This run uses the ASAP7 PDK with modified .lib files. The gates' delay, capacitance and power values were changed, so the results differ from those of the original ASAP7. The other PDK files (.lef, .gds, wire RC) are unchanged.

===== config.mk =====
export PLATFORM = asap7
export DESIGN_NAME = pulse_shaper
export DESIGN_NICKNAME = d
export VERILOG_FILES = /design/src/rtl/pulse_shaper.sv
export SDC_FILE = /design/constraint.sdc
export NUM_CORES = 1
export LEC_CHECK = 0
export ABC_AREA = 1
export BUFFER_PORTS_ARGS = -buffer_cell BUFx2_ASAP7_75t_R
export CAP_MARGIN = 5
export CORE_MARGIN = 1.2
export CORE_UTILIZATION = 35
export CORNER = TC
export DETAILED_ROUTE_END_ITERATION = 8
export GPL_TIMING_DRIVEN = 0
export HOLD_SLACK_MARGIN = 3.0
export PLACE_DENSITY = 0.59
export SLEW_MARGIN = 0
export SYNTH_ARGS = -nofsm -noshare
export SYNTH_HDL_FRONTEND = slang
export SYNTH_SLANG_ARGS = --single-unit
export TC_NLDM_LIB_FILES = /design/modified/asap7sc7p5t_AO_RVT_TT_nldm_211120.lib /design/modified/asap7sc7p5t_INVBUF_RVT_TT_nldm_220122.lib /design/modified/asap7sc7p5t_OA_RVT_TT_nldm_211120.lib /design/modified/asap7sc7p5t_SIMPLE_RVT_TT_nldm_211120.lib /design/modified/asap7sc7p5t_SEQ_RVT_TT_nldm_220123.lib

===== constraint.sdc =====
# times in ps, capacitances in fF
create_clock -name clk -period 440 [get_ports clk]
set_input_delay 88 -clock clk [delete_from_list [all_inputs] [get_ports clk]]
set_output_delay 88 -clock clk [all_outputs]
set_load 3 [all_outputs]

===== src/rtl/pulse_shaper.sv =====
// Array of independent pulse stretchers with programmable length, holdoff,
// retrigger and edge/level trigger selection, plus sticky overrun flags.
//
// state   | meaning
// --------+--------------------------------------------------------------
// IDLE    | o low, waiting for a trigger
// ACTIVE  | o high, cnt counts remaining pulse cycles down to 0
// HOLDOFF | o forced low, hcnt counts remaining holdoff cycles down to 0
module pulse_shaper #(
    parameter int DATAWIDTH = 8,
    parameter int CNTWIDTH  = 8
) (
    input  logic                 clk,
    input  logic                 reset_l,
    input  logic [DATAWIDTH-1:0] i,
    input  logic [CNTWIDTH-1:0]  len,
    input  logic [CNTWIDTH-1:0]  holdoff,
    input  logic                 retrig,
    input  logic                 edge_mode,
    input  logic                 clr_overrun,
    output logic [DATAWIDTH-1:0] o,
    output logic [DATAWIDTH-1:0] overrun,
    output logic                 busy
);

    typedef enum logic [1:0] {
        IDLE    = 2'd0,
        ACTIVE  = 2'd1,
        HOLDOFF = 2'd2
    } state_t;

    localparam logic [CNTWIDTH-1:0] ONE = CNTWIDTH'(1);

    state_t              state_q [DATAWIDTH];
    state_t              state_d [DATAWIDTH];
    logic [CNTWIDTH-1:0] cnt_q   [DATAWIDTH];
    logic [CNTWIDTH-1:0] cnt_d   [DATAWIDTH];
    logic [CNTWIDTH-1:0] hcnt_q  [DATAWIDTH];
    logic [CNTWIDTH-1:0] hcnt_d  [DATAWIDTH];

    logic [DATAWIDTH-1:0] i_d;
    logic [DATAWIDTH-1:0] trig;
    logic [DATAWIDTH-1:0] o_d;
    logic [DATAWIDTH-1:0] overrun_d;
    logic [DATAWIDTH-1:0] chan_busy;
    logic [CNTWIDTH-1:0]  len_eff;

    assign len_eff = (len == '0) ? ONE : len;
    assign trig    = edge_mode ? (i & ~i_d) : i;
    assign busy    = |chan_busy;

    always_ff @(posedge clk or negedge reset_l) begin
        if (!reset_l) begin
            i_d     <= '0;
            o       <= '0;
            overrun <= '0;
            for (int x = 0; x < DATAWIDTH; x++) begin
                state_q[x] <= IDLE;
                cnt_q[x]   <= '0;
                hcnt_q[x]  <= '0;
            end
        end else begin
            i_d     <= i;
            o       <= o_d;
            overrun <= overrun_d;
            for (int x = 0; x < DATAWIDTH; x++) begin
                state_q[x] <= state_d[x];
                cnt_q[x]   <= cnt_d[x];
                hcnt_q[x]  <= hcnt_d[x];
            end
        end
    end

    always_comb begin
        for (int x = 0; x < DATAWIDTH; x++) begin
            state_d[x]   = state_q[x];
            cnt_d[x]     = cnt_q[x];
            hcnt_d[x]    = hcnt_q[x];
            o_d[x]       = o[x];
            // Clear first so a same-cycle set below takes priority.
            overrun_d[x] = overrun[x] & ~clr_overrun;
            chan_busy[x] = (state_q[x] != IDLE);

            case (state_q[x])
                IDLE: begin
                    if (trig[x]) begin
                        o_d[x]     = 1'b1;
                        cnt_d[x]   = len_eff - ONE;
                        state_d[x] = ACTIVE;
                    end
                end
                ACTIVE: begin
                    if (trig[x] && !retrig) begin
                        overrun_d[x] = 1'b1;
                    end
                    // An ignored trigger does not stall the countdown.
                    if (trig[x] && retrig) begin
                        cnt_d[x] = len_eff - ONE;
                    end else if (cnt_q[x] != '0) begin
                        cnt_d[x] = cnt_q[x] - ONE;
                    end else if (holdoff == '0) begin
                        o_d[x]     = 1'b0;
                        state_d[x] = IDLE;
                    end else begin
                        o_d[x]     = 1'b0;
                        hcnt_d[x]  = holdoff - ONE;
                        state_d[x] = HOLDOFF;
                    end
                end
                HOLDOFF: begin
                    o_d[x] = 1'b0;
                    if (trig[x]) begin
                        overrun_d[x] = 1'b1;
                    end
                    if (hcnt_q[x] != '0) begin
                        hcnt_d[x] = hcnt_q[x] - ONE;
                    end else begin
                        state_d[x] = IDLE;
                    end
                end
                default: begin
                    o_d[x]     = 1'b0;
                    state_d[x] = IDLE;
                end
            endcase
        end
    end

endmodule


===== asap7_excerpts/config.mk =====
# Excerpt of asap7/config.mk
# The design's config.mk overrides what is set with ?=.
export DONT_USE_CELLS          = *x1p*_ASAP7* *xp*_ASAP7*
export DONT_USE_CELLS          += SDF* ICG*
export MIN_ROUTING_LAYER       ?= M2
export MIN_CLK_ROUTING_LAYER   ?= M4
export MAX_ROUTING_LAYER       ?= M7

===== asap7_excerpts/tech.lef =====
# Excerpt of asap7/lef/asap7_tech_1x_201209.lef
LAYER M1
  TYPE ROUTING ;
  DIRECTION VERTICAL ;
  PITCH 0.036 ;
  WIDTH 0.018 ;
END M1
LAYER M2
  TYPE ROUTING ;
  DIRECTION HORIZONTAL ;
  WIDTH 0.018 ;
  PITCH 0.045 0.036 ;
END M2
LAYER M3
  TYPE ROUTING ;
  DIRECTION VERTICAL ;
  PITCH 0.036 ;
  WIDTH 0.018 ;
END M3
LAYER M4
  TYPE ROUTING ;
  DIRECTION HORIZONTAL ;
  PITCH 0.048 ;
  WIDTH 0.024 ;
END M4
LAYER M5
  TYPE ROUTING ;
  DIRECTION VERTICAL ;
  PITCH 0.048 ;
  WIDTH 0.024 ;
END M5
LAYER M6
  TYPE ROUTING ;
  DIRECTION HORIZONTAL ;
  PITCH 0.064 ;
  WIDTH 0.032 ;
END M6
LAYER M7
  TYPE ROUTING ;
  DIRECTION VERTICAL ;
  PITCH 0.064 ;
  WIDTH 0.032 ;
  TYPE ROUTING ;
  DIRECTION VERTICAL ;
END M7
# Excerpt of asap7/lef/asap7sc7p5t_28_R_1x_220121a.lef
SITE asap7sc7p5t
  CLASS CORE ;
  SIZE 0.054 BY 0.270 ;
END asap7sc7p5t

===== asap7_excerpts/setRC.tcl =====
# Excerpt of asap7/setRC.tcl
# Resistance in kohm and capacitance in fF, per um of wire. Final timing uses extracted values instead.
set_layer_rc -layer M2 -resistance 4.62311E-02 -capacitance 1.84542E-01
set_layer_rc -layer M3 -resistance 3.63251E-02 -capacitance 1.53955E-01
set_layer_rc -layer M4 -resistance 2.03083E-02 -capacitance 1.89434E-01
set_layer_rc -layer M5 -resistance 1.93005E-02 -capacitance 1.71593E-01
set_layer_rc -layer M6 -resistance 1.18619E-02 -capacitance 1.76146E-01
set_layer_rc -layer M7 -resistance 1.25311E-02 -capacitance 1.47030E-01
set_wire_rc -signal -resistance 3.23151E-02 -capacitance 1.73323E-01
set_wire_rc -clock -resistance 5.13971E-02 -capacitance 1.44549E-01

===== asap7_excerpts/modified/cells.lib =====
/* modified .lib: these are not the original PDK's values */
/* An excerpt, not the whole library; the values are the modified ones that the flow read. Cells:
   for some kinds of gate, the type with the most instances after synthesis of the first run. Some
   cells of the worst setup path after synthesis of the first run are included. Delay tables are
   given for some arcs of that path, cut to the rows and columns near its slews and loads. Where
   several tables fit an arc's edges, the slowest sets its delay; tables that set no delay on this
   path are left out. The other tables are samples, cut to their first index points. Units and
   nominal conditions, the same in each file, are given once. Everything else is left out. */
/* /design/modified/asap7sc7p5t_AO_RVT_TT_nldm_211120.lib (modified) */
library (asap7sc7p5t_AO_RVT_TT_nldm_211120) {
  delay_model : table_lookup;
  capacitive_load_unit (1,ff);
  leakage_power_unit : "1pW";
  time_unit : "1ps";
  voltage_unit : "1V";
  nom_voltage : 0.7;
  lu_table_template (delay_template_7x7_x1) {
    variable_1 : input_net_transition;
    variable_2 : total_output_net_capacitance;
  }
  power_lut_template (power_template_7x7_x1) {
    variable_1 : input_transition_time;
    variable_2 : total_output_net_capacitance;
  }
  cell (AOI21x1_ASAP7_75t_R) {
    area : 0.11664;
    leakage_power () {
      value : 331.363;
    }
    pin (Y) {
      direction : output;
      function : "(!A1 * !B) + (!A2 * !B)";
      timing () {
        related_pin : "A1";
        timing_sense : negative_unate;
        timing_type : combinational;
        cell_rise (delay_template_7x7_x1) {
          index_1 ("10, 20, 40, 80");
          index_2 ("5.76, 11.52");
          values ( \
            "28.5219, 49.0726", \
            "30.9442, 51.5655", \
            "35.6569, 56.346", \
            "44.3219, 66.1982" \
          );
        }
      }
      internal_power () {
        related_pin : "B";
        when : "(!A1 * !A2)";
        rise_power (power_template_7x7_x1) {
          index_1 ("5, 10");
          index_2 ("0.36, 0.72, 1.44");
          values ( \
            "0.304388, 0.309125, 0.314904", \
            "0.297494, 0.303385, 0.308714" \
          );
        }
      }
    }
    pin (A1) {
      direction : input;
      capacitance : 0.823265;
    }
    pin (A2) {
      direction : input;
      capacitance : 0.712834;
    }
    pin (B) {
      direction : input;
      capacitance : 0.839434;
    }
  }
}
/* /design/modified/asap7sc7p5t_INVBUF_RVT_TT_nldm_220122.lib (modified) */
library (asap7sc7p5t_INVBUF_RVT_TT_nldm_211120) {
  lu_table_template (delay_template_7x7_x1) {
    variable_1 : input_net_transition;
    variable_2 : total_output_net_capacitance;
  }
  cell (BUFx12f_ASAP7_75t_R) {
    area : 0.26244;
    pin (Y) {
      direction : output;
      function : "A";
      timing () {
        related_pin : "A";
        timing_sense : positive_unate;
        timing_type : combinational;
        cell_rise (delay_template_7x7_x1) {
          index_1 ("20, 40, 80, 160");
          index_2 ("5.76, 11.52");
          values ( \
            "29.4832, 33.2407", \
            "36.5905, 40.4455", \
            "46.3592, 50.375", \
            "59.2467, 63.6288" \
          );
        }
      }
    }
    pin (A) {
      direction : input;
      capacitance : 2.10859;
    }
  }
  cell (BUFx2_ASAP7_75t_R) {
    area : 0.0729;
    leakage_power () {
      value : 285.13;
    }
    pin (Y) {
      direction : output;
      function : "A";
    }
    pin (A) {
      direction : input;
      capacitance : 0.480851;
    }
  }
  cell (INVx1_ASAP7_75t_R) {
    area : 0.04374;
    leakage_power () {
      value : 128.409;
    }
    pin (Y) {
      direction : output;
      function : "!A";
    }
    pin (A) {
      direction : input;
      capacitance : 0.551736;
    }
  }
  cell (INVx2_ASAP7_75t_R) {
    area : 0.05832;
    pin (Y) {
      direction : output;
      function : "!A";
      timing () {
        related_pin : "A";
        timing_sense : negative_unate;
        timing_type : combinational;
        cell_rise (delay_template_7x7_x1) {
          index_1 ("40, 80, 160");
          index_2 ("2.88, 5.76");
          values ( \
            "23.8994, 33.0953", \
            "32.4187, 45.3394", \
            "44.0126, 62.193" \
          );
        }
      }
    }
    pin (A) {
      direction : input;
      capacitance : 1.0616;
    }
  }
}
/* /design/modified/asap7sc7p5t_OA_RVT_TT_nldm_211120.lib (modified) */
library (asap7sc7p5t_OA_RVT_TT_nldm_211120) {
  lu_table_template (delay_template_7x7_x1) {
    variable_1 : input_net_transition;
    variable_2 : total_output_net_capacitance;
  }
  power_lut_template (power_template_7x7_x1) {
    variable_1 : input_transition_time;
    variable_2 : total_output_net_capacitance;
  }
  cell (OAI21x1_ASAP7_75t_R) {
    area : 0.11664;
    leakage_power () {
      value : 277.368;
    }
    pin (Y) {
      direction : output;
      function : "(!A1 * !A2) + (!B)";
      timing () {
        related_pin : "B";
        timing_sense : negative_unate;
        timing_type : combinational;
        when : "(!A1 * A2)";
        cell_rise (delay_template_7x7_x1) {
          index_1 ("5, 10, 20");
          index_2 ("0.72, 1.44, 2.88");
          values ( \
            "5.53067, 6.93874, 9.73633", \
            "7.14638, 8.67185, 11.4127", \
            "9.45678, 11.5399, 14.935" \
          );
        }
        cell_fall (delay_template_7x7_x1) {
          index_1 ("10, 20");
          index_2 ("0.72, 1.44");
          values ( \
            "9.22649, 11.1695", \
            "11.6729, 14.1059" \
          );
        }
      }
      internal_power () {
        related_pin : "B";
        when : "(!A1 * A2)";
        rise_power (power_template_7x7_x1) {
          index_1 ("5, 10, 20");
          index_2 ("0.72, 1.44");
          values ( \
            "0.544026, 0.549869", \
            "0.528179, 0.538762", \
            "0.521293, 0.524386" \
          );
        }
      }
    }
    pin (A1) {
      direction : input;
      capacitance : 0.812052;
    }
    pin (A2) {
      direction : input;
      capacitance : 0.695323;
    }
    pin (B) {
      direction : input;
      capacitance : 0.913004;
    }
  }
}
/* /design/modified/asap7sc7p5t_SIMPLE_RVT_TT_nldm_211120.lib (modified) */
library (asap7sc7p5t_SIMPLE_RVT_TT_nldm_211120) {
  lu_table_template (delay_template_7x7_x1) {
    variable_1 : input_net_transition;
    variable_2 : total_output_net_capacitance;
  }
  cell (AND2x2_ASAP7_75t_R) {
    area : 0.08748;
    leakage_power () {
      value : 205.207;
    }
    pin (Y) {
      direction : output;
      function : "(A * B)";
      timing () {
        related_pin : "A";
        timing_sense : positive_unate;
        timing_type : combinational;
        cell_rise (delay_template_7x7_x1) {
          index_1 ("5, 10, 20");
          index_2 ("1.44, 2.88");
          values ( \
            "18.4443, 21.8454", \
            "19.594, 22.9849", \
            "21.7853, 25.1703" \
          );
        }
      }
    }
    pin (A) {
      direction : input;
      capacitance : 0.352828;
    }
    pin (B) {
      direction : input;
      capacitance : 0.384215;
    }
  }
  cell (NAND2x1_ASAP7_75t_R) {
    area : 0.08748;
    leakage_power () {
      value : 183.383;
    }
    pin (Y) {
      direction : output;
      function : "(!A) + (!B)";
      timing () {
        related_pin : "A";
        timing_sense : negative_unate;
        timing_type : combinational;
        cell_rise (delay_template_7x7_x1) {
          index_1 ("5, 10, 20");
          index_2 ("0.72, 1.44");
          values ( \
            "13.0751, 16.81", \
            "15.2365, 19.094", \
            "19.8459, 23.6307" \
          );
        }
      }
    }
    pin (A) {
      direction : input;
      capacitance : 0.901067;
    }
    pin (B) {
      direction : input;
      capacitance : 0.901201;
    }
  }
  cell (NOR2x1_ASAP7_75t_R) {
    area : 0.08748;
    leakage_power () {
      value : 163.305;
    }
    pin (Y) {
      direction : output;
      function : "(!A * !B)";
    }
    pin (A) {
      direction : input;
      capacitance : 1.0314;
    }
    pin (B) {
      direction : input;
      capacitance : 1.0477;
    }
  }
  cell (NOR2x2_ASAP7_75t_R) {
    area : 0.1458;
    pin (Y) {
      direction : output;
      function : "(!A * !B)";
      timing () {
        related_pin : "A";
        timing_sense : negative_unate;
        timing_type : combinational;
        cell_fall (delay_template_7x7_x1) {
          index_1 ("10, 20, 40, 80");
          index_2 ("1.44, 2.88");
          values ( \
            "12.2238, 15.0999", \
            "15.8962, 19.2184", \
            "21.122, 25.6351", \
            "28.4123, 34.2378" \
          );
        }
      }
    }
    pin (A) {
      direction : input;
      capacitance : 1.98871;
    }
    pin (B) {
      direction : input;
      capacitance : 2.11235;
    }
  }
  cell (OR3x1_ASAP7_75t_R) {
    area : 0.08748;
    leakage_power () {
      value : 213.379;
    }
    pin (Y) {
      direction : output;
      function : "(A) + (B) + (C)";
      timing () {
        related_pin : "A";
        timing_sense : positive_unate;
        timing_type : combinational;
        cell_rise (delay_template_7x7_x1) {
          index_1 ("5, 10");
          index_2 ("0.72, 1.44");
          values ( \
            "17.03, 20.9472", \
            "19.1749, 23.0847" \
          );
        }
      }
    }
    pin (A) {
      direction : input;
      capacitance : 0.402226;
    }
    pin (B) {
      direction : input;
      capacitance : 0.376082;
    }
    pin (C) {
      direction : input;
      capacitance : 0.376277;
    }
  }
  cell (TIEHIx1_ASAP7_75t_R) {
    area : 0.04374;
    leakage_power () {
      value : 1.64845;
    }
    pin (H) {
      direction : output;
      function : "1";
    }
  }
  cell (XOR2x2_ASAP7_75t_R) {
    area : 0.16038;
    leakage_power () {
      value : 483.376;
    }
    pin (Y) {
      direction : output;
      function : "(A * !B) + (!A * B)";
      timing () {
        related_pin : "A";
        timing_sense : positive_unate;
        timing_type : combinational;
        when : "!B";
        cell_rise (delay_template_7x7_x1) {
          index_1 ("5, 10");
          index_2 ("1.44, 2.88, 5.76");
          values ( \
            "20.3816, 23.8383, 29.7624", \
            "21.449, 24.9032, 30.8273" \
          );
        }
      }
    }
    pin (A) {
      direction : input;
      capacitance : 0.681419;
    }
    pin (B) {
      direction : input;
      capacitance : 0.719303;
    }
  }
}
/* /design/modified/asap7sc7p5t_SEQ_RVT_TT_nldm_220123.lib (modified) */
library (asap7sc7p5t_SEQ_RVT_TT_nldm_220123) {
  lu_table_template (delay_template_7x7) {
    variable_1 : input_net_transition;
    variable_2 : total_output_net_capacitance;
  }
  power_lut_template (passive_power_template_7x1) {
    variable_1 : input_transition_time;
  }
  cell (DFFASRHQNx1_ASAP7_75t_R) {
    area : 0.37908;
    leakage_power () {
      value : 484.772;
    }
    pin (QN) {
      direction : output;
      function : "IQN";
      timing () {
        related_pin : "CLK";
        timing_sense : non_unate;
        timing_type : rising_edge;
        cell_fall (delay_template_7x7) {
          index_1 ("5, 10, 20");
          index_2 ("1.44, 2.88");
          values ( \
            "90.1062, 104.185", \
            "92.7797, 106.865", \
            "97.9862, 112.075" \
          );
        }
      }
    }
    pin (CLK) {
      direction : input;
      capacitance : 0.384206;
      internal_power () {
        when : "(!D * !RESETN * !SETN * !QN)";
        rise_power (passive_power_template_7x1) {
          index_1 ("5, 10");
          values ( \
            "0.250993, 0.248262" \
          );
        }
      }
    }
    pin (D) {
      direction : input;
      capacitance : 0.466194;
    }
    pin (RESETN) {
      direction : input;
      capacitance : 0.614026;
    }
    pin (SETN) {
      direction : input;
      capacitance : 0.895944;
    }
    ff (IQN,IQNN) {
      clear : "!SETN";
      clocked_on : "CLK";
      next_state : "!D";
      preset : "!RESETN";
    }
  }
}

The following results are with the modified .lib, not the original.
; ---- Yosys cells after proc, flatten, opt, wreduce, memory -nomap -nowiden
; Cells that the tools add are included.
[totals]
ff_bits = 168
latch_bits = 0
ram_bits = 0
mem_bits_ro = 0
in_bits = 29
out_inout_bits = 17
word_cells = 399
mem_count = 0
[classes]
n_addsub = 18
n_mul = 0
div_mod_pow = 0
n_lt_le_gt_ge = 0
eq_ne = 72
shift = 0
muxes = 164
n_bitwise = 11
n_reduce_logical = 100
[ops]
columns = operator, n
row1 = $mux 8, 51
row2 = $pmux 8 s2, 16
row3 = $sub 8x1->8 const B, 18
row4 = $reduce_bool 8->1, 16
row5 = $ne 2x2->1 const B, 48
row6 = $mux 2, 33
row7 = $pmux 2 s3, 8
row8 = $reduce_and 3->1, 16
row9 = $reduce_bool 2->1, 24
row10 = $mux 1, 40
row11 = $reduce_and 5->1, 8
row12 = $pmux 1 s2, 16
row13 = $reduce_and 4->1, 8
row14 = $ne 3x3->1 const B, 8
row15 = $eq 2x1->1 const B, 8
row16 = $eq 2x2->1 const B, 8
row17 = $logic_and 1x1->1, 16
row18 = $logic_not 2->1, 8
row19 = $logic_not 8->1, 2
row20 = $and 1x1->1, 8
row21 = $and 8x8->8, 1
row22 = $not 8->8, 1
row23 = $reduce_or 8->1, 1
row24 = $logic_not 1->1, 1
row25 = $not 1->1, 1

; ---- Logic depth before layout (Yosys ltp)
; Gate-level depths: netlist of the first run.
[depth]
depth_word = 6
depth_mapped = 10
depth_no_buf = 8

; ---- Worst setup path after synthesis of the first run
; No wires, ideal clock.
[synth_timing]
path_type = flip-flop to flip-flop
from = register state_q[1] (netlist name)
to = register cnt_q[0] (netlist name)
arrival_time_ps = 296.6
t_required_ps = 396.6
path_slack_ps = 100.0
path_stages_with_launch = 9
period_less_slack_ps = 340.0
cell_sequence = DFFASRHQNx1 INVx1 NOR2x1 INVx2 NOR2x2 AOI21x1 BUFx12f OAI21x1 OAI21x1
[synth_between]
elab_chain_cells = 3
word_cells_on_any_way = 7
cone_classes = eq/ne: 3 / mux: 1 / reduce/logical: 3
[synth_lines]
columns = item, line
row1 = "start, declared", 34  ; state_t state_q [DATAWIDTH];
row2 = "start signal, assigned by index", 67  ; state_q[x] <= state_d[x];
row3 = $eq 2x1->1 / $logic_not 2->1 (equally long branches), 84  ; case (state_q[x])
row4 = "$ne 3x3->1 (no source line), or another cell as far along", n/a
row5 = $reduce_and 3->1 (no source line), n/a
row6 = "end signal, assigned by index", 68  ; cnt_q[x] <= cnt_d[x];
row7 = "end, declared", 36  ; logic [CNTWIDTH-1:0] cnt_q [DATAWIDTH];
; Several ways; a longest one is shown, not always the timed one.
; A chain may end at the register's enable or synchronous reset.

; ---- Worst setup path after layout of the first run
[layout_timing]
from = register state_q[1] (netlist name)
to = output port busy
[layout_between]
elab_chain_cells = 2
[layout_lines]
columns = item, line
row1 = $reduce_bool 2->1, 82  ; chan_busy[x] = (state_q[x] != IDLE);
row2 = $reduce_or 8->1, 50  ; assign busy = |chan_busy;
row3 = "end, declared", 23  ; output logic busy
; Every way passes these cells.

; ---- Use of the excerpt's cells after synthesis of the first run
[synth_cells_by_type]
columns = cell_type, n, total_area_um2
row1 = OAI21x1, 201, 23.445
row2 = INVx1, 185, 8.092
row3 = DFFASRHQNx1, 168, 63.685
row4 = AOI21x1, 156, 18.196
row5 = AND2x2, 111, 9.710
row6 = NOR2x1, 96, 8.398
row7 = NAND2x1, 23, 2.012
row8 = BUFx2, 21, 1.531
row9 = INVx2, 12, 0.700
row10 = XOR2x2, 10, 1.604
row11 = OR3x1, 5, 0.437
row12 = NOR2x2, 3, 0.437
row13 = BUFx12f, 1, 0.262
row14 = TIEHIx1, 1, 0.044
row15 = types not in the excerpt (18), 345, 37.587
row16 = all cells, 1338, 176.141

; ---- Slew, load and delay along the worst setup path after synthesis of the first run
; No wires, ideal clock.
[synth_path_start]
path_type = flip-flop to flip-flop
launch_clock_arrival_ps = 0.0
[synth_path_arcs]
columns = cell_type, arc, edges, input_transition_ps, output_load_fF, cell_delay_ps, out_arrival_ps
row1 = DFFASRHQNx1, CLK->QN, rise->fall, 0.0, 1.93, 92.2, 92.2
row2 = INVx1, A->Y, fall->rise, 48.5, 1.90, 29.6, 121.8
row3 = NOR2x1, B->Y, rise->fall, 34.3, 3.23, 30.0, 151.7
row4 = INVx2, A->Y, fall->rise, 43.6, 3.97, 28.3, 180.0
row5 = NOR2x2, A->Y, rise->fall, 33.0, 1.94, 20.7, 200.7
row6 = AOI21x1, A1->Y, fall->rise, 20.5, 6.68, 34.4, 235.1
row7 = BUFx12f, A->Y, rise->rise, 58.6, 7.67, 42.4, 277.5
row8 = OAI21x1, B->Y, rise->fall, 18.3, 0.91, 11.9, 289.4
row9 = OAI21x1, B->Y, fall->rise, 12.9, 0.47, 7.2, 296.6
[synth_path_end]
arrival_time_ps = 296.6
t_required_ps = 396.6
path_slack_ps = 100.0

The following results are with the modified .lib, not the original.
==> flow_summary.yaml, run 1 <==
synthesis:
  ys_ff_latch: 168
  async_flop_share_pct: 100
  syn_avg_cell_area_um2: 0.132
  synth_cells: 1338
  synth-seq-area-share_pct: 36.2
  synth_top_flop_cell: "DFFASRHQNx1"
  synth_area_um2: 176
  synth.distinct_cells: 32
  synth_warnings: 1
floorplanning:
  io_pins: 46
  die-area_um2: 617
  rows: 82
  start_util_pct: 35.6
  die_w_um: 24.8
  core_um2: 495
  die_y_um: 24.8
worst_hold_path:
  hold_path_class: "in2async"
global_routing:
  grt_max_degree: 65
  grt-ovfl-total: 0
  grt_pass1_wl_um: 6170
  first_global_vias: 11643
  grt_util_all_layers_pct: 7.88
place:
  portBuffers: 42
  place_ws_ps: 59.9
  dp_hpwl_um: 2870
  gp_congestion: 0.562
setup_path:
  worstPathRequired_ps: 352
  critical_path_class: "reg2out"
  crit_arrival_ps: 344
  worstSetupEndpointType: "primary output"
  cpPeakStageDelay_ps: 103
  start_kind: "register"
  slowest_stage: "DFFASRHQNx1"
  cp_max_fo: 3
  path_cells: "AND2x2 -> AND4x1 -> NAND2x1 -> BUFx3"
sta:
  tightest_slew_ps: 160
  final-setup-viol-count: 0
  fmax_ghz: 2.32
  slew_headroom_pct: 50.0
  rsz0062_at_grt: "true"
  tns_ps: 0
  finClkSkew_ps: 8.87
  drv_slew: 0
  fin_ws_ps: 8.20
  hold_viol_final: 0
  fin_crit_sh_pct: 98.1
  period_minus_slack_ps: 432
flow_run:
  cap_violations: 0
cts:
  path_clk_slew_ps: 20
  clkLatencyLatePin_ps: 120
  cts_num_sinks: 168
  cts-buffers-inserted: 17
  htreeDepth: 4
  cts_tree: "done"
  cts_root_buf: "BUFx8"
  cts_buffer_depth: 2
final_layout:
  fin_nets: 1636
  layout-drive-gt1-share_pct: 22.7
  syn_to_final_growth_pct: 15.7
  fill_cells: 2531
  num_antenna_cells: 0
  postLayoutCoreUtil_pct: 41.2
drt:
  drt-vias-per-instance: 7.30
  wirelength_um: 3910
  drc: 0
  drtAntennaViolNets: 0
  via_count: 13021
  drt_iter0_drc: 233
  dr.pass1.iters: 4
  wire_per_inst_um: 2.19
run_status:
  run_status: "finished clean"
power_and_ir_drop:
  leakagePower_nw: 300
  irDropWorstVdd_v: 0.00478
  total_power_mw: 2.83
  power.density_nw_per_um2: 13900
-- sequential cells by signal, summed over array words and instances (netlist names) --
| name | count |
|---|---|
| o | 8 |
| hcnt_q | 64 |
| overrun | 8 |
| i_d | 8 |
| cnt_q | 64 |
| state_q | 16 |
-- cell usage in the layout (no fill, tap or decap), drive strengths merged --
cell type / n
INV: 205
OAI21: 201
DFFASRHQN: 168
TIEHI: 168
AOI21: 156
BUF: 139
AND2: 113
NOR2: 99
AND3: 80
AO21: 80
OA21: 57
OAI22: 43
NAND2: 31
AND4: 18
XOR2: 10
AO22: 8
NOR3: 8
XNOR2: 8
AOI22: 8
OA211: 7
OR3: 5
NAND3: 5
AO31: 2
OA22: 1
-- timing repair --
item	4_1_cts	5_1_grt
hold buffers	20	0
pin swaps	3	3
hold endpoints to repair	81	0
cloned	0	0
endpoints found under the setup margin	1	1
setup buffers	12	7
-- area by class of cell --
class	count	area [um2]	area share, %
Tap cell	164	4.78	2.35
Multi-Input combinational cell	940	101	49.4
Buffer	31	2.87	1.41
Clock buffer	25	7.58	3.72
Timing Repair Buffer	83	7.25	3.56
Tie cell	168	7.35	3.61
Inverter	198	8.91	4.37
Sequential cell	168	63.7	31.3
Clock inverter	7	0.656	0.322
-- kinds of logic (layout without fill, tap and decap cells) --
| kind of cell | count (synthesis) | in the layout | share of synthesized area (%) |
|---|---|---|---|
| other | 1 | 168 | 0.0248 |
| AO/OA/AOI/OAI | 563 | 563 | 36.5 |
| XOR/XNOR | 18 | 18 | 1.64 |
| buffers and inverters | 229 | 344 | 6.69 |
| AND/OR/NAND/NOR | 359 | 359 | 18.9 |
| flip-flops | 168 | 168 | 36.2 |
-- power breakdown --
part | leakage, nW | total (mW) | switching, mW | internal [mW]
Sequential | 47.0 | 0.772 | 0.161 | 0.611
Clock | 27.0 | 0.611 | 0.188 | 0.423
Combinational | 226 | 1.44 | 0.671 | 0.773
-- synthesized netlist by cell type, types with 2 or more instances --
master,instances,area (um2)
OA211x2,7,0.816
INVx1,185,8.09
AOI21x1,156,18.2
NAND2x2,8,1.17
OR3x1,5,0.437
AO31x2,2,0.467
AND2x2,111,9.71
XNOR2x2,8,1.28
OA21x2,57,5.82
BUFx6f,5,0.729
XOR2x2,10,1.60
AND3x1,80,7.00
OAI22x1,43,6.27
DFFASRHQNx1,168,63.7
NOR2x1,96,8.40
AND4x1,18,1.84
INVx2,12,0.700
AO22x1,8,1.05
AO21x1,80,7.00
NAND3x1,5,0.802
BUFx3,4,0.350
NOR3x1,8,1.28
BUFx2,21,1.53
AND2x4,2,0.292
NOR2x2,3,0.437
OAI21x1,201,23.4
NAND2x1,23,2.01
AOI22x1,8,1.17
-- metrics by stage --
step | cell area (um2) | hold slack, ps | instances
after floorplan | 183 | 55.2 | 1505
after global placement | 191 | 76.8 | 1711
after detailed placement | 192 | 78.3 | 1713
after CTS | 203 | 6.47 | 1777
after global routing | 204 | 4.55 | 1784
final | 204 | 11.1 | 1784
-- per-layer routing --
metal / track usage, % / wire length [um] / vias up
M1: - / - / 4931
M2: 19.1 / 1670 / 7552
M3: 15.7 / 1950 / 481
M4: 1.87 / 215 / 57
M5: 1.74 / 74 / 0
M6: 0 / 0 / 0
M7: 0 / 0 / -
-- worst paths after layout --
| path | from | end | slack [ps] | cells after the start |
|---|---|---|---|---|
| worst min-delay path | reset_l | hcnt_q[52] | 11 | 3 |
| worst max register to register | state_q[10] | hcnt_q[47] | 57 | 8 |
| max in group asynchronous | reset_l | cnt_q[37] | 301 | 4 |
| worst max-delay path | state_q[1] | busy | 8 | 4 |
| worst min register to register | cnt_q[62] | cnt_q[62] | 77 | 1 |
| min in group clk | i[1] | overrun[1] | 14 | 4 |
-- worst max-delay path, delay by kind of cell (launching register included) --
kind / cells / cell delay (ps)
buffers and inverters: 1 / 40
flip-flops: 1 / 103
AND/OR/NAND/NOR: 3 / 79
Power figures use the tool's default switching activity.
==> inputs of run 2 (changes only) <==
CORE_UTILIZATION = 50   (was 35)
PLACE_DENSITY = 0.76   (was 0.59)
The following results are with the modified .lib, not the original.
==> flow_summary.yaml, run 2 (synthesized netlist as in run 1, its figures left out) <==
power_and_ir_drop:
  total_power_mw: 2.63
  irDropWorstVdd_v: 0.00417
  leakagePower_nw: 289
  power.density_nw_per_um2: 13100
worst_hold_path:
  hold_depth: 4
  whs_endpoint: "overrun[5]"
  hold_start: "i[5]"
  hold_path_class: "in2reg"
cts:
  cts_tree: "done"
  cts_num_sinks: 168
  path_clk_slew_ps: 24
  clkLatencyLatePin_ps: 130
  cts-buffers-inserted: 17
  htreeDepth: 4
  cts_buffer_depth: 2
  cts_root_buf: "BUFx4"
global_routing:
  grt_pass1_wl_um: 6040
  first_global_vias: 11877
  grtUsagem2_pct: 25.2
  grt_util_m3_pct: 21.2
  grt_util_all_layers_pct: 10.3
  grt_max_degree: 65
  busiest_layer: "M2"
  grt-ovfl-total: 0
  gr-usage-m4_pct: 1.92
sta:
  period_minus_slack_ps: 435
  hold_viol_final: 0
  fin_crit_sh_pct: 98.9
  finClkSkew_ps: 8.54
  slew_headroom_pct: 51.1
  tightest_slew_ps: 157
  fmax_ghz: 2.30
  final-setup-viol-count: 0
  drv_slew: 0
  rsz0062_at_grt: "true"
  fin_ws_ps: 4.92
setup_path:
  cp_max_fo: 3
  slowest_stage: "DFFASRHQNx1"
  startpoint: "state_q[8]"
  critical_path_buf_inv_count: 1
  crit_arrival_ps: 347
  cp_top_family: "flip-flops"
  worstPathRequired_ps: 352
  start_kind: "register"
  r2r_slack_ps: 59
  cpPeakStageDelay_ps: 107
  r2r_cells: 8
  regToRegEndpoint: "hcnt_q[39]"
  critical_path_class: "reg2out"
  worstSetupEndpointType: "primary output"
  path_cells: "AND2x2 -> AND4x1 -> NAND2x1 -> BUFx3"
  r2r_start: "state_q[8]"
floorplanning:
  die_y_um: 21.2
  io_pins: 46
  die-area_um2: 448
  rows: 68
  start_util_pct: 51.3
  die_w_um: 21.2
  core_um2: 343
final_layout:
  layout-drive-gt1-share_pct: 22.9
  biggestRegsByFlops: "cnt_q: 64 flops, hcnt_q: 64 flops, state_q: 16 flops"
  num_antenna_cells: 0
  final_cell_mix: "OAI21x1 (201), INVx1 (185), DFFASRHQNx1 (168), TIEHIx1 (168), AOI21x1 (156)"
  syn_to_final_growth_pct: 13.6
  fin_nets: 1640
  final_common_cell: "OAI21x1"
drt:
  wire_per_inst_um: 2.17
  drtAntennaViolNets: 0
  dr.pass1.iters: 4
  route.m3.wl_um: 1950
  wirelength_um: 3820
  drc: 0
  m2Wirelength_um: 1420
  dr_wl_m4_um: 400
  drt_iter0_drc: 297
  drt-vias-per-instance: 7.56
  via_count: 13302
place:
  place_ws_ps: 55.6
  portBuffers: 42
  gp_congestion: 0.575
  dp_hpwl_um: 2690
flow_run:
  cap_violations: 0
run_status:
  run_status: "finished clean"
==> run 2: report_power, final <==
part / internal (mW) / switching (mW)
registers: 0.610 / 0.162
clock network: 0.245 / 0.168
logic: 0.772 / 0.673
==> run 2: through the flow <==
step                      instances  setup TNS, ps  hold WS [ps]  area, um2  utilization [%]
after floorplan                1505              0          55.2        183                -
after global placement         1683          -3608          75.8        190             55.5
after detailed placement       1685              0          75.9        191             55.8
after CTS                      1753              0          3.06        200             58.2
after global routing           1760          -6.36          3.33        200             58.3
final                          1760              0          9.48        200             58.3
==> run 2: layout make-up <==
cell class	count	area [um2]
fill	1829	143
multi-input combinational	940	101
buffer	31	2.87
inverter	198	8.91
tie	168	7.35
clock inverter	11	0.977
clock buffer	21	4.29
tap	136	3.97
sequential	168	63.7
timing repair buffer	87	7.46
==> run 2: metal layers <==
layer | up-vias | part of all wire (%)
M7 | - | 0
M6 | 0 | 0
M5 | 2 | 1.4
M4 | 65 | 10
M3 | 782 | 51
M2 | 7514 | 37
M1 | 4939 | -
==> run 2: worst max-delay path by stage <==
stage                       to  slack [ps]  depth (start not counted)
CTS                       busy           1                          4
global placement    hcnt_q[27]         -32                          1
global route              busy          -6                          4
detailed placement   cnt_q[10]          56                          7
floorplan             cnt_q[0]         100                          8
finish                    busy           5                          4
==> run 2: repair_timing <==
item / CTS / global route
gates cloned: 0 / 0
setup endpoints to repair: 1 / 1
setup buffers: 13 / 3
pin swaps: 0 / 1
hold buffers: 23 / 4
endpoints found under the hold margin: 80 / 5
==> run 2: tightest hold or removal path, delay by kind of cell <==
family	cells	cell delay, ps
compound gates	2	22
buf+inv	2	53
